==> config.mk <==
export PLATFORM = ihp-sg13g2
export DESIGN_NAME = regfile_write_arbiter
export DESIGN_NICKNAME = d
export VERILOG_FILES = /design/src/rtl/regfile_write_arbiter.sv
export SDC_FILE = /design/constraint.sdc
export NUM_CORES = 1
export LEC_CHECK = 0
export ABC_AREA = 0
export BUFFER_PORTS_ARGS = -buffer_cell sg13g2_buf_2
export CAP_MARGIN = 20
export CORE_MARGIN = 22
export CORE_UTILIZATION = 44
export CTS_CLUSTER_SIZE = 5
export DETAILED_ROUTE_END_ITERATION = 8
export PLACE_DENSITY = 0.81
export SLEW_MARGIN = 20
export SYNTH_ARGS = -nofsm -noshare
export SYNTH_HDL_FRONTEND = slang
export SYNTH_SLANG_ARGS = --single-unit
export TNS_END_PERCENT = 1
==> constraint.sdc <==
create_clock -name clock -period 2.1 [get_ports clock]
set_clock_uncertainty 0.15 [all_clocks]
set_input_delay 0.105 -clock clock [delete_from_list [all_inputs] [get_ports clock]]
set_output_delay 0.105 -clock clock [all_outputs]
set_load 0.02 [all_outputs]
==> src/rtl/regfile_write_arbiter.sv <==
// Register file write-port sequencer: clears NUM_REGS entries after reset, then round-robin arbitrates NUM_REQ writers.
// Latency: 1 cycle from handshake to rf_we. Backpressure: one ready per cycle, never without valid, all low while clearing.
// Option REGFILE_ZERO_GUARD_EN: accepted writes to address 0 are dropped on the port so register 0 stays zero.
module regfile_write_arbiter #(
    parameter int NUM_REQ  = 2,
    parameter int DATA_W   = 32,
    parameter int ADDR_W   = 5,
    parameter int NUM_REGS = 32,
    localparam int GNT_W   = (NUM_REQ > 1) ? $clog2(NUM_REQ) : 1
) (
    input  logic                      clock,
    input  logic                      reset,
    input  logic [NUM_REQ-1:0]        req_valid,
    output logic [NUM_REQ-1:0]        req_ready,
    input  logic [NUM_REQ*ADDR_W-1:0] req_addr,
    input  logic [NUM_REQ*DATA_W-1:0] req_data,
    output logic                      rf_we,
    output logic [ADDR_W-1:0]         rf_waddr,
    output logic [DATA_W-1:0]         rf_wdata,
    output logic                      init_busy,
    output logic [GNT_W-1:0]          grant_id
);

    typedef enum logic [0:0] {
        ST_INIT = 1'b0,
        ST_ARB  = 1'b1
    } state_e;

    localparam logic [ADDR_W-1:0] LAST_ADDR = ADDR_W'(NUM_REGS - 1);
    localparam logic [GNT_W-1:0]  LAST_REQ  = GNT_W'(NUM_REQ - 1);

    state_e              state_q, state_d;
    logic [ADDR_W-1:0]   cnt_q, cnt_d;
    logic [GNT_W-1:0]    ptr_q, ptr_d;
    logic                rf_we_q, rf_we_d;
    logic [ADDR_W-1:0]   rf_waddr_q, rf_waddr_d;
    logic [DATA_W-1:0]   rf_wdata_q, rf_wdata_d;
    logic [GNT_W-1:0]    grant_q, grant_d;
    logic                init_busy_q, init_busy_d;

    logic                gnt_found;
    logic [GNT_W-1:0]    gnt_idx;
    logic                xfer;
    logic [ADDR_W-1:0]   sel_addr;
    logic [DATA_W-1:0]   sel_data;

    // State register
    always_ff @(posedge clock) begin
        if (reset) begin
            state_q     <= ST_INIT;
            cnt_q       <= '0;
            ptr_q       <= '0;
            rf_we_q     <= 1'b0;
            rf_waddr_q  <= '0;
            rf_wdata_q  <= '0;
            grant_q     <= '0;
            init_busy_q <= 1'b1;
        end else begin
            state_q     <= state_d;
            cnt_q       <= cnt_d;
            ptr_q       <= ptr_d;
            rf_we_q     <= rf_we_d;
            rf_waddr_q  <= rf_waddr_d;
            rf_wdata_q  <= rf_wdata_d;
            grant_q     <= grant_d;
            init_busy_q <= init_busy_d;
        end
    end

    // Next-state logic
    always_comb begin
        state_d = state_q;
        case (state_q)
            ST_INIT: if (cnt_q == LAST_ADDR) state_d = ST_ARB;
            ST_ARB:  state_d = ST_ARB;
            default: state_d = ST_INIT;
        endcase
    end

    // Round-robin search starting at the pointer, wrapping modulo NUM_REQ
    always_comb begin
        gnt_found = 1'b0;
        gnt_idx   = '0;
        for (int k = 0; k < NUM_REQ; k++) begin
            if (!gnt_found && req_valid[(int'(ptr_q) + k) % NUM_REQ]) begin
                gnt_found = 1'b1;
                gnt_idx   = GNT_W'((int'(ptr_q) + k) % NUM_REQ);
            end
        end
    end

    assign xfer     = (state_q == ST_ARB) && gnt_found;
    assign sel_addr = req_addr[int'(gnt_idx)*ADDR_W +: ADDR_W];
    assign sel_data = req_data[int'(gnt_idx)*DATA_W +: DATA_W];

    // Output / datapath logic
    always_comb begin
        req_ready   = '0;
        cnt_d       = cnt_q;
        ptr_d       = ptr_q;
        rf_we_d     = 1'b0;
        rf_waddr_d  = rf_waddr_q;
        rf_wdata_d  = rf_wdata_q;
        grant_d     = grant_q;
        // Stays high through the cycle that presents the last clear write
        init_busy_d = (state_q == ST_INIT);

        case (state_q)
            ST_INIT: begin
                rf_we_d    = 1'b1;
                rf_waddr_d = cnt_q;
                rf_wdata_d = '0;
                cnt_d      = cnt_q + ADDR_W'(1);
            end
            ST_ARB: begin
                if (xfer) begin
                    req_ready[gnt_idx] = 1'b1;
`ifdef REGFILE_ZERO_GUARD_EN
                    rf_we_d = (sel_addr != '0);
`else
                    rf_we_d = 1'b1;
`endif
                    rf_waddr_d = sel_addr;
                    rf_wdata_d = sel_data;
                    grant_d    = gnt_idx;
                    ptr_d      = (gnt_idx == LAST_REQ) ? '0 : gnt_idx + GNT_W'(1);
                end
            end
            default: ;
        endcase
    end

    assign rf_we     = rf_we_q;
    assign rf_waddr  = rf_waddr_q;
    assign rf_wdata  = rf_wdata_q;
    assign grant_id  = grant_q;
    assign init_busy = init_busy_q;

    a_ready_needs_valid: assert property (@(posedge clock) disable iff (reset)
        (req_ready & ~req_valid) == '0);
    a_ready_onehot0: assert property (@(posedge clock) disable iff (reset)
        $onehot0(req_ready));
    a_no_ready_in_init: assert property (@(posedge clock) disable iff (reset)
        (state_q == ST_INIT) |-> (req_ready == '0));

endmodule

==> ihp-sg13g2_excerpts/config.mk <==
# From ihp-sg13g2/config.mk (excerpt)
# The design's config.mk overrides what is set with ?=.
export DONT_USE_CELLS += \
sg13g2_lgcp_1 \
sg13g2_sighold \
sg13g2_slgcp_1 \
sg13g2_dfrbp_2
export CORE_MARGIN ?= 17.5
export PLACE_DENSITY ?= 0.65
export MIN_ROUTING_LAYER    ?= Metal2
export MAX_ROUTING_LAYER    ?= Metal5
==> ihp-sg13g2_excerpts/tech.lef <==
# From ihp-sg13g2/lef/sg13g2_tech.lef (excerpt)
LAYER Metal1
  TYPE ROUTING ;
  DIRECTION HORIZONTAL ;
  PITCH 0.42 ;
  WIDTH 0.16 ;
END Metal1
LAYER Metal2
  TYPE ROUTING ;
  DIRECTION VERTICAL ;
  PITCH 0.48 ;
  WIDTH 0.20 ;
END Metal2
LAYER Metal3
  TYPE ROUTING ;
  DIRECTION HORIZONTAL ;
  PITCH 0.42 ;
  WIDTH 0.20 ;
END Metal3
LAYER Metal4
  TYPE ROUTING ;
  DIRECTION VERTICAL ;
  PITCH 0.48 ;
  WIDTH 0.20 ;
END Metal4
LAYER Metal5
  TYPE ROUTING ;
  DIRECTION HORIZONTAL ;
  PITCH 0.42 ;
  WIDTH 0.20 ;
END Metal5
# From ihp-sg13g2/lef/sg13g2_stdcell.lef (excerpt)
SITE CoreSite
  CLASS CORE ;
  SIZE 0.48 BY 3.78 ;
END CoreSite
==> ihp-sg13g2_excerpts/setRC.tcl <==
# From ihp-sg13g2/setRC.tcl (excerpt)
# Resistance in kohm and capacitance in pF, per um of wire. Final timing uses extracted values instead.
set_layer_rc -layer Metal2 -resistance 2.53519E-03 -capacitance 1.69121E-04
set_layer_rc -layer Metal3 -resistance 1.54329E-03 -capacitance 1.82832E-04
set_layer_rc -layer Metal4 -resistance 6.31424E-04 -capacitance 1.66454E-04
set_layer_rc -layer Metal5 -resistance 6.84051E-04 -capacitance 8.57431E-05
set_wire_rc -signal -resistance 2.07259E-03 -capacitance 1.73072E-04
set_wire_rc -clock -resistance 2.48603E-03 -capacitance 1.44812E-04
==> ihp-sg13g2_excerpts/cells.lib <==
/* Parts of the Liberty data used for synthesis and timing (excerpt, values as in the source).
   Cells: for some kinds of gate, the type with the most instances after synthesis. It also covers
   part of the worst setup path after synthesis. Some of that path's arcs have their delay table,
   with only the index points near the path's slews and loads. Of an arc's conditions, only those
   that set its delay on the path are kept. Other cells, attributes and tables are omitted. */
/* ihp-sg13g2/lib/sg13g2_stdcell_typ_1p20V_25C.lib */
library (sg13g2_stdcell_typ_1p20V_25C) {
  delay_model : table_lookup;
  capacitive_load_unit (1,pf);
  leakage_power_unit : "1pW";
  time_unit : "1ns";
  voltage_unit : "1V";
  input_threshold_pct_fall : 50;
  input_threshold_pct_rise : 50;
  nom_temperature : 25;
  nom_voltage : 1.2;
  output_threshold_pct_fall : 50;
  output_threshold_pct_rise : 50;
  slew_lower_threshold_pct_fall : 20;
  slew_lower_threshold_pct_rise : 20;
  slew_upper_threshold_pct_fall : 80;
  slew_upper_threshold_pct_rise : 80;
  operating_conditions (sg13g2_stdcell_typ_1p20V_25C) {
    process : 1;
    temperature : 25;
    voltage : 1.2;
  }
  lu_table_template (TIMING_DELAY_7x7ds1) {
    variable_1 : input_net_transition;
    variable_2 : total_output_net_capacitance;
  }
  cell (sg13g2_a22oi_1) {
    area : 10.8486;
    cell_leakage_power : 138.865;
    pin (Y) {
      direction : "output";
      function : "!((A1*A2)+(B1*B2))";
    }
    pin (A1) {
      direction : "input";
      capacitance : 0.00310361;
      rise_capacitance : 0.00308057;
      fall_capacitance : 0.00312665;
    }
    pin (A2) {
      direction : "input";
      capacitance : 0.00309569;
      rise_capacitance : 0.00314706;
      fall_capacitance : 0.00304433;
    }
    pin (B1) {
      direction : "input";
      capacitance : 0.00303787;
      rise_capacitance : 0.00317505;
      fall_capacitance : 0.0029007;
    }
    pin (B2) {
      direction : "input";
      capacitance : 0.00301539;
      rise_capacitance : 0.00307879;
      fall_capacitance : 0.002952;
    }
  }
  cell (sg13g2_buf_8) {
    area : 23.5872;
    pin (X) {
      direction : "output";
      function : "A";
      timing () {
        related_pin : "A";
        timing_sense : positive_unate;
        timing_type : combinational;
        cell_rise (TIMING_DELAY_7x7ds1) {
          index_1 ("0.0186, 0.0966, 0.174, 0.3294");
          index_2 ("0.001, 0.1872");
          values ( \
            "0.0558704, 0.128711", \
            "0.0936785, 0.167695", \
            "0.118276, 0.194256", \
            "0.153844, 0.234287" \
          );
        }
      }
    }
    pin (A) {
      direction : "input";
      capacitance : 0.00856578;
      rise_capacitance : 0.00870885;
      fall_capacitance : 0.00842272;
    }
  }
  cell (sg13g2_dfrbpq_1) {
    area : 48.9888;
    cell_leakage_power : 510.516;
    pin (Q) {
      direction : "output";
      function : "IQ";
      timing () {
        related_pin : "CLK";
        timing_sense : non_unate;
        timing_type : rising_edge;
        cell_rise (TIMING_DELAY_7x7ds1) {
          index_1 ("0.0186, 0.0966");
          index_2 ("0.001, 0.0234, 0.039");
          values ( \
            "0.156312, 0.221556, 0.264872", \
            "0.193883, 0.259702, 0.303134" \
          );
        }
      }
    }
    pin (CLK) {
      direction : "input";
      capacitance : 0.00276968;
      rise_capacitance : 0.00296935;
      fall_capacitance : 0.00253673;
    }
    pin (D) {
      direction : "input";
      capacitance : 0.00141962;
      rise_capacitance : 0.00140953;
      fall_capacitance : 0.00142972;
    }
    pin (RESET_B) {
      direction : "input";
      capacitance : 0.00508666;
      rise_capacitance : 0.00509659;
      fall_capacitance : 0.00507838;
    }
    ff (IQ,IQN) {
      clear : "RESET_B'";
      clocked_on : "CLK";
      next_state : "D";
    }
  }
  cell (sg13g2_nand2_2) {
    area : 10.8864;
    pin (Y) {
      direction : "output";
      function : "!(A*B)";
      timing () {
        related_pin : "B";
        timing_sense : negative_unate;
        timing_type : combinational;
        cell_fall (TIMING_DELAY_7x7ds1) {
          index_1 ("0.0186, 0.0966");
          index_2 ("0.001, 0.0468");
          values ( \
            "0.0335398, 0.133185", \
            "0.0573555, 0.170153" \
          );
        }
      }
    }
    pin (A) {
      direction : "input";
      capacitance : 0.00559162;
      rise_capacitance : 0.00568422;
      fall_capacitance : 0.00549903;
    }
    pin (B) {
      direction : "input";
      capacitance : 0.00571313;
      rise_capacitance : 0.00595231;
      fall_capacitance : 0.00547395;
    }
  }
  cell (sg13g2_nor3_2) {
    area : 16.3296;
    pin (Y) {
      direction : "output";
      function : "!(A+B+C)";
      timing () {
        related_pin : "A";
        timing_sense : negative_unate;
        timing_type : combinational;
        cell_rise (TIMING_DELAY_7x7ds1) {
          index_1 ("0.0186, 0.0966");
          index_2 ("0.001, 0.0468, 0.078");
          values ( \
            "0.0698204, 0.274513, 0.411829", \
            "0.0948904, 0.301871, 0.439684" \
          );
        }
      }
    }
    pin (A) {
      direction : "input";
      capacitance : 0.00575969;
      rise_capacitance : 0.00569391;
      fall_capacitance : 0.00582547;
    }
    pin (B) {
      direction : "input";
      capacitance : 0.0057518;
      rise_capacitance : 0.00575015;
      fall_capacitance : 0.00575344;
    }
    pin (C) {
      direction : "input";
      capacitance : 0.00557185;
      rise_capacitance : 0.00574315;
      fall_capacitance : 0.00540054;
    }
  }
  cell (sg13g2_o21ai_1) {
    area : 9.072;
    cell_leakage_power : 126.64;
    pin (Y) {
      direction : "output";
      function : "!((A1+A2)*B1)";
      timing () {
        related_pin : "B1";
        timing_sense : negative_unate;
        timing_type : combinational;
        when : "(!A1 * A2)";
        cell_rise (TIMING_DELAY_7x7ds1) {
          index_1 ("0.0186, 0.0966");
          index_2 ("0.001, 0.0234");
          values ( \
            "0.0262113, 0.103863", \
            "0.049992, 0.147256" \
          );
        }
      }
    }
    pin (A1) {
      direction : "input";
      capacitance : 0.00337155;
      rise_capacitance : 0.00346418;
      fall_capacitance : 0.00327892;
    }
    pin (A2) {
      direction : "input";
      capacitance : 0.0033406;
      rise_capacitance : 0.00352754;
      fall_capacitance : 0.00315366;
    }
    pin (B1) {
      direction : "input";
      capacitance : 0.00320963;
      rise_capacitance : 0.00329962;
      fall_capacitance : 0.00311964;
    }
  }
}
# Yosys cells after proc, flatten, opt, wreduce, memory -nomap -nowiden
# Cells that the tools add are included.
[totals]
regBits = 47
out_inout_bits = 42
[classes]
add_sub_neg = 3
mul = 1
n_lt_le_gt_ge = 4
eq_ne = 2
shifts = 2
mux = 22
n_bitwise = 2
n_reduce_logical = 5
[ops]
columns = ["op", "count"]
rows = [
  ["case mux 32 bit (2 select lines)", 1],
  ["variable part select 64 x 7 -> 32 bit", 1],
  ["2-to-1 mux 32 bit", 1],
  ["2-to-1 mux 1 bit", 13],
  ["case mux 5 bit (2 select lines)", 1],
  ["variable part select 10 x 5 -> 5 bit", 1],
  ["adder 5 x 1 -> 5 bit, second input constant", 1],
  ["equality test 5 bit, second input constant", 1],
  ["2-to-1 mux 5 bit", 1],
  ["< comparator 1 x 2 -> 1 bit, second input constant", 2],
  ["multiplier 1 x 3 -> 4 bit, second input constant", 1],
  ["2-to-1 mux 2 bit", 2],
  ["case mux 1 bit (2 select lines)", 2],
  ["logical AND 1 bit", 3],
  ["< comparator 2 x 3 -> 1 bit, second input constant", 1],
  ["adder 1 bit, second input constant", 2],
  ["!= test 2 x 1 -> 1 bit, second input constant", 1],
  ["AND reduction 2 bit", 1],
  ["AND 1 bit, first input constant", 1],
  ["demux 1 bit (select 1 bit)", 1],
  ["greater-or-equal comparator 1 bit, second input constant", 1],
  ["logical NOT 1 bit", 1],
  ["inverter 1 bit", 1],
]

# Depth between registers and ports, before layout
[logic_depth]
depth_word = 13
ltp_mapped = 6
mapped_depth_nobuf = 5

# Worst setup path before layout
# Ideal clock, no wire load.
[synth_path]
path_type = "register to register"
startpoint = "register state_q"
endpoint = "register rf_wdata_q[10], in the netlist rf_wdata[10]"
arrival_time_ns = 0.745
required_ns = 1.822
slack_ns = 1.077
stages_incl_launch_ff = 7
period_less_slack_ns = 1.023
path_cell_list = "dfrbpq_1 > buf_8 > inv_4 > nor3_2 > buf_8 > nand2_2 > o21ai_1"
[synth_between]
elab_chain_cells = 2
word_cells_on_any_way = 4
cone_classes = "eq/ne (1); mux (1); bitwise (1); reduce/logical (1)"
[synth_lines]
columns = ["item", "line", "text"]
rows = [
  ["start: declaration", "32", "state_e state_q, state_d;"],
  ["start signal: assignment", "59", "state_q <= state_d;"],
  ["inverter 1 bit / logical AND 1 bit (equally long branches)", "--", ""],
  ["case mux 32 bit (2 select lines) / != test 2 x 1 -> 1 bit (equally long branches)", "--", ""],
  ["end signal: assignment", "64", "rf_wdata_q <= rf_wdata_d;"],
  ["end: declaration", "37", "logic [DATA_W-1:0] rf_wdata_q, rf_wdata_d;"],
]
# Several ways; a longest one is shown, not always the timed one.
# A chain may end at the register's enable or synchronous reset.

# Final worst setup path
[layout_path]
startpoint = "register ptr_q"
endpoint = "register rf_wdata_q[31], in the netlist rf_wdata[31]"
[layout_between]
elab_chain_cells = 9
word_cells_on_any_way = 17
cone_classes = "add/sub (1); eq/ne (1); shift (1); mux (11); reduce/logical (3)"
[layout_lines]
columns = ["item", "line", "text"]
rows = [
  ["start: declaration", "34", "logic [GNT_W-1:0] ptr_q, ptr_d;"],
  ["start signal: assignment", "61", "ptr_q <= ptr_d;"],
  ["adder 1 bit / 2-to-1 mux 1 bit (equally long branches)", "85, 87", ""],
  ["2-to-1 mux 1 bit (not written as such) (2 in series)", "85", "if (!gnt_found && req_valid[(int'(ptr_q) + k) % NUM_REQ]) begin"],
  ["2-to-1 mux 1 bit (not written as such) / logical NOT 1 bit (equally long branches)", "85", ""],
  ["logical AND 1 bit", "85", ""],
  ["2-to-1 mux 1 bit", "85", ""],
  ["variable part select 64 x 7 -> 32 bit", "94", "assign sel_data = req_data[int'(gnt_idx)*DATA_W +: DATA_W];"],
  ["2-to-1 mux 32 bit", "116", "if (xfer) begin"],
  ["case mux 32 bit (2 select lines)", "108", "case (state_q)"],
]
# Several ways; a longest one is shown, not always the timed one. The select of a mux whose other input is x is not followed.

# Use of the excerpt's cells after synthesis
[synth_cells_by_type]
columns = ["cell_type", "count", "area_um2"]
rows = [
  ["dfrbpq_1", 47, 2302.5],
  ["o21ai_1", 40, 362.9],
  ["a22oi_1", 34, 368.9],
  ["nand2_2", 10, 108.9],
  ["buf_8", 8, 188.7],
  ["nor3_2", 1, 16.3],
  ["other types (22)", 85, 742.1],
  ["total", 225, 4090.2],
]

# Slew, load and delay along the worst setup path after synthesis
# Ideal clock, no wire load.
[synth_launch]
path_type = "register to register"
launch_clock_arrival_ns = 0.0000
[synth_arcs]
columns = ["cell_type", "pins", "edge_in_out", "in_slew_ns", "output_load_pF", "cell_delay_ns"]
rows = [
  ["dfrbpq_1", "CLK -> Q", "rise -> rise", 0.0000, 0.0087, 0.1698],
  ["buf_8", "A -> X", "rise -> rise", 0.0467, 0.0360, 0.0833],
  ["inv_4", "A -> Y", "rise -> fall", 0.0325, 0.0301, 0.0383],
  ["nor3_2", "A -> Y", "fall -> rise", 0.0311, 0.0323, 0.2141],
  ["buf_8", "A -> X", "rise -> rise", 0.2359, 0.0595, 0.1569],
  ["nand2_2", "B -> Y", "rise -> fall", 0.0511, 0.0031, 0.0483],
  ["o21ai_1", "B1 -> Y", "fall -> rise", 0.0392, 0.0014, 0.0340],
]
[synth_path_end]
arrival_time_ns = 0.7446
required_ns = 1.8217
slack_ns = 1.0770

==> metrics.log <==
INFO  metric worst_hold_path_depth = 5
INFO  metric switching_power = 275 uW
INFO  metric worst_r2r_endpoint = rf_wdata[31]
INFO  metric synthFlopType = dfrbpq_1
INFO  metric leakagePower = 0.211 uW
INFO  metric wl_metal4 = 963 um
INFO  metric metal2_length = 7220 um
INFO  metric synth.area.top_cells = dfrbpq_1, a22oi_1, o21ai_1, buf_8, nand2_1
INFO  metric power.share.sequential = 68.1%
INFO  metric report.power.total = 1790 uW
INFO  metric firstDrtPassIters = 4
INFO  metric post-cts-setup-buffers = 0
INFO  metric synthTopCellsByCount = dfrbpq_1, o21ai_1, a22oi_1
INFO  metric netlist.top_cell.by_area = dfrbpq_1
INFO  metric grt_start_max_net_pins = 9
INFO  metric netSwitchingFraction = 15.4%
INFO  metric run_status = complete, no violations
INFO  metric clk-insertion-delay-late = 0.23 ns
INFO  metric timing.hold.worst_endpoint = rf_waddr[1]
INFO  metric h-tree-depth = 3
INFO  metric ctsLongestPathBuffers = 2
INFO  metric synth.lib_cells_used.distinct = 28
INFO  metric timing.final.crit_period = 1.80 ns
INFO  metric ff2ff_path_depth = 7
INFO  metric final_max_slew_viol_count = 0
INFO  metric synthToLayoutAreaGrowth = 62.3%
INFO  metric cellInternalPower = 1510 uW
INFO  metric netlist_area = 4090 um2
INFO  metric top_level_ports = 120
INFO  metric endpoint_kind = flop
INFO  metric fanout_violations = 0
INFO  metric finalWirelength = 13,000 um
INFO  metric final.period_utilization = 85.6%
INFO  metric grt_pass1_vias = 2,589
INFO  metric required = 2.04 ns
INFO  metric grt_antenna_before_repair = 0
INFO  metric post_drt_via_cell_ratio = 5.45
INFO  metric hold_path_startpoint = req_addr[1]
INFO  metric synth_seq_area_share = 56.3%
INFO  metric first_iter_violations = 195
INFO  metric worstPathArrival = 1.74 ns
INFO  metric r2r-start = ptr_q
INFO  metric drt.antenna.violating_nets = 0
INFO  metric synth_top_cell_area_share = 56.3%
INFO  metric worst_path_clk_slew = 0.05 ns
INFO  metric die_height = 140 um
INFO  metric maximum_fanout_count_along_the_critical_path = 8
INFO  metric postSynthCellCount = 225
INFO  metric clock_power_share = 19.6%
INFO  metric max_cap_violations = 0
INFO  metric numCtsBuffers = 9
INFO  metric rsz_0062_raised_after_global_routing = false
INFO  metric cellPowerDensity = 269 nW/um2
INFO  metric final_hold_viol_count = 0
INFO  metric syn_area_per_cell = 18.2 um2
INFO  metric floorplan.tapcells = 0
INFO  metric fillCellCount = 382
INFO  metric initial_core_util = 45.1%
INFO  metric die_area = 19,700 um2
INFO  metric nets = 552
INFO  metric final_layout_size_suffix_gt1_share = 30.2%
INFO  metric slew-limit-headroom = 88.8%
INFO  metric final_global_route_overflow_total = 0
INFO  metric worstSetupStartpointType = flop
INFO  metric tns = 0 ns
INFO  metric ctsRootBufferMaster = buf_4
INFO  metric die_width = 140 um
INFO  metric gpl.final_weighted_congestion = 0.574
INFO  metric row_count = 25
INFO  metric antenna_cells = 0
INFO  metric synth_seq_cells = 47
INFO  metric max_freq = 0.557 GHz
INFO  metric final-setup-viol-count = 0
INFO  metric grt_util_all_layers = 8.95%
INFO  metric maxUsedRoutingLayer = Metal4
INFO  metric comb_power_share = 12.2%
INFO  metric min-delay-path-class = in2reg
INFO  metric count_of_unresolved_drc_violations_after_routing = 0
INFO  metric dp.final_hpwl = 8880 um
INFO  metric worst_pin_slew = 0.281 ns
INFO  metric post-synth-top-count-cell = dfrbpq_1
INFO  metric floorplan.core_area = 9070 um2
INFO  metric route.vias.total = 2,578
INFO  metric synth_warnings = 1
INFO  metric numClockSinks = 47
INFO  metric io_buffer_count = 119
INFO  metric setup.worst_path.class = reg2reg
INFO  metric metal3RoutedLength = 4780 um
INFO  metric grt_pass1_wl = 19,000 um
INFO  metric crit_start = ptr_q
INFO  metric setup.reg_to_reg.worst_slack = 0.30 ns
INFO  metric cts_tree = done
INFO  metric peakVddDrop = 1880 uV
INFO  metric routed_wire_length_per_instance = 27.4 um
## critical path, stage by stage (launching register included)
cell	delay [ns]
dfrbpq_1	0.22
nand2b_2	0.11
and2_1	0.12
buf_1	0.20
buf_1	0.22
a22oi_1	0.13
dlygate4sd3_1	0.40
o21ai_1	0.10
## through the flow
stage               utilization, %  hold WS, ns  instance area, um2  worst slack [ns]  instances
CTS                           73.2       0.0143                6640             0.345        473
detailed placement            59.6        0.127                5410             0.530        396
finish                        73.2       0.0175                6640             0.303        473
floorplan                        -       0.0137                4430              1.08        271
global placement              59.6        0.120                5410             0.595        396
global route                  73.2       0.0246                6640             0.181        473
## sequential cells by signal, summed over array words and instances, names as in the netlist
register and cells:
rf_we 1, grant_id 1, rf_waddr 5, rf_wdata 32, state_q 1, ptr_q 1, cnt_q 5, init_busy 1
## cell usage in the layout, fill, tap and decap left out, types with 2 or more instances in the layout
master and count:
buf_2 119, dlygate4sd3_1 67, dfrbpq_1 47, tiehi 47
o21ai_1 40, a22oi_1 34, nand2_1 26, buf_1 22
nor2_1 12, nand2_2 10, a21oi_1 9, buf_4 9
inv_1 7, xor2_1 3, and3_1 3, nor2b_1 2
nor3_1 2, nand3b_1 2, a221oi_1 2
## area by class of cell
cell class                      instances  area [um2]  share of cell area (%)
Timing Repair Buffer                  208        2330                    35.1
Sequential cell                        47        2300                    34.7
Multi-Input combinational cell        154        1480                    22.3
Tie cell                               47         341                    5.14
Clock buffer                            9         131                    1.97
Inverter                                7        43.5                   0.656
Clock inverter                          1        5.44                  0.0820
## layer usage
metal / global-route usage [%] / up-vias
Metal1: - / 1286
Metal2: 25.3 / 1172
Metal3: 11.5 / 120
Metal4: 0.954 / 0
Metal5: 0 / -
## how the worst max path moves through the flow
stage,end,slack (ns),cells past startpoint
2_1_floorplan,rf_wdata[10],1.08,6
4_1_cts,rf_wdata[18],0.35,7
5_1_grt,rf_wdata[5],0.18,7
6_report,rf_wdata[31],0.30,7
3_3_place_gp,rf_wdata[27],0.59,8
3_5_place_dp,rf_wdata[18],0.53,8
## kinds of logic after synthesis
family	synth area share [%]
AO/OA/AOI/OAI	21.0
XOR/XNOR	1.42
AND/OR/NAND/NOR	13.9
flip-flops	56.3
other	0.177
buffers and inverters	7.28
## power groups by stage
stage | Combinational [uW] | Sequential [uW] | Clock [uW]
6_report | 219 | 1220 | 351
5_1_grt | 233 | 1220 | 394
4_1_cts | 208 | 1220 | 358
3_5_place_dp | 119 | 1230 | 0
3_3_place_gp | 116 | 1230 | 0
2_1_floorplan | 59.3 | 1240 | 0
## timing repair
| item | in CTS | in global routing |
|---|---|---|
| gates resized for setup | 0 | 0 |
| hold buffers | 67 | 0 |
| setup endpoints to repair | 0 | 0 |
| endpoints found under the hold margin | 38 | 0 |
Power figures use the tool's default switching activity.
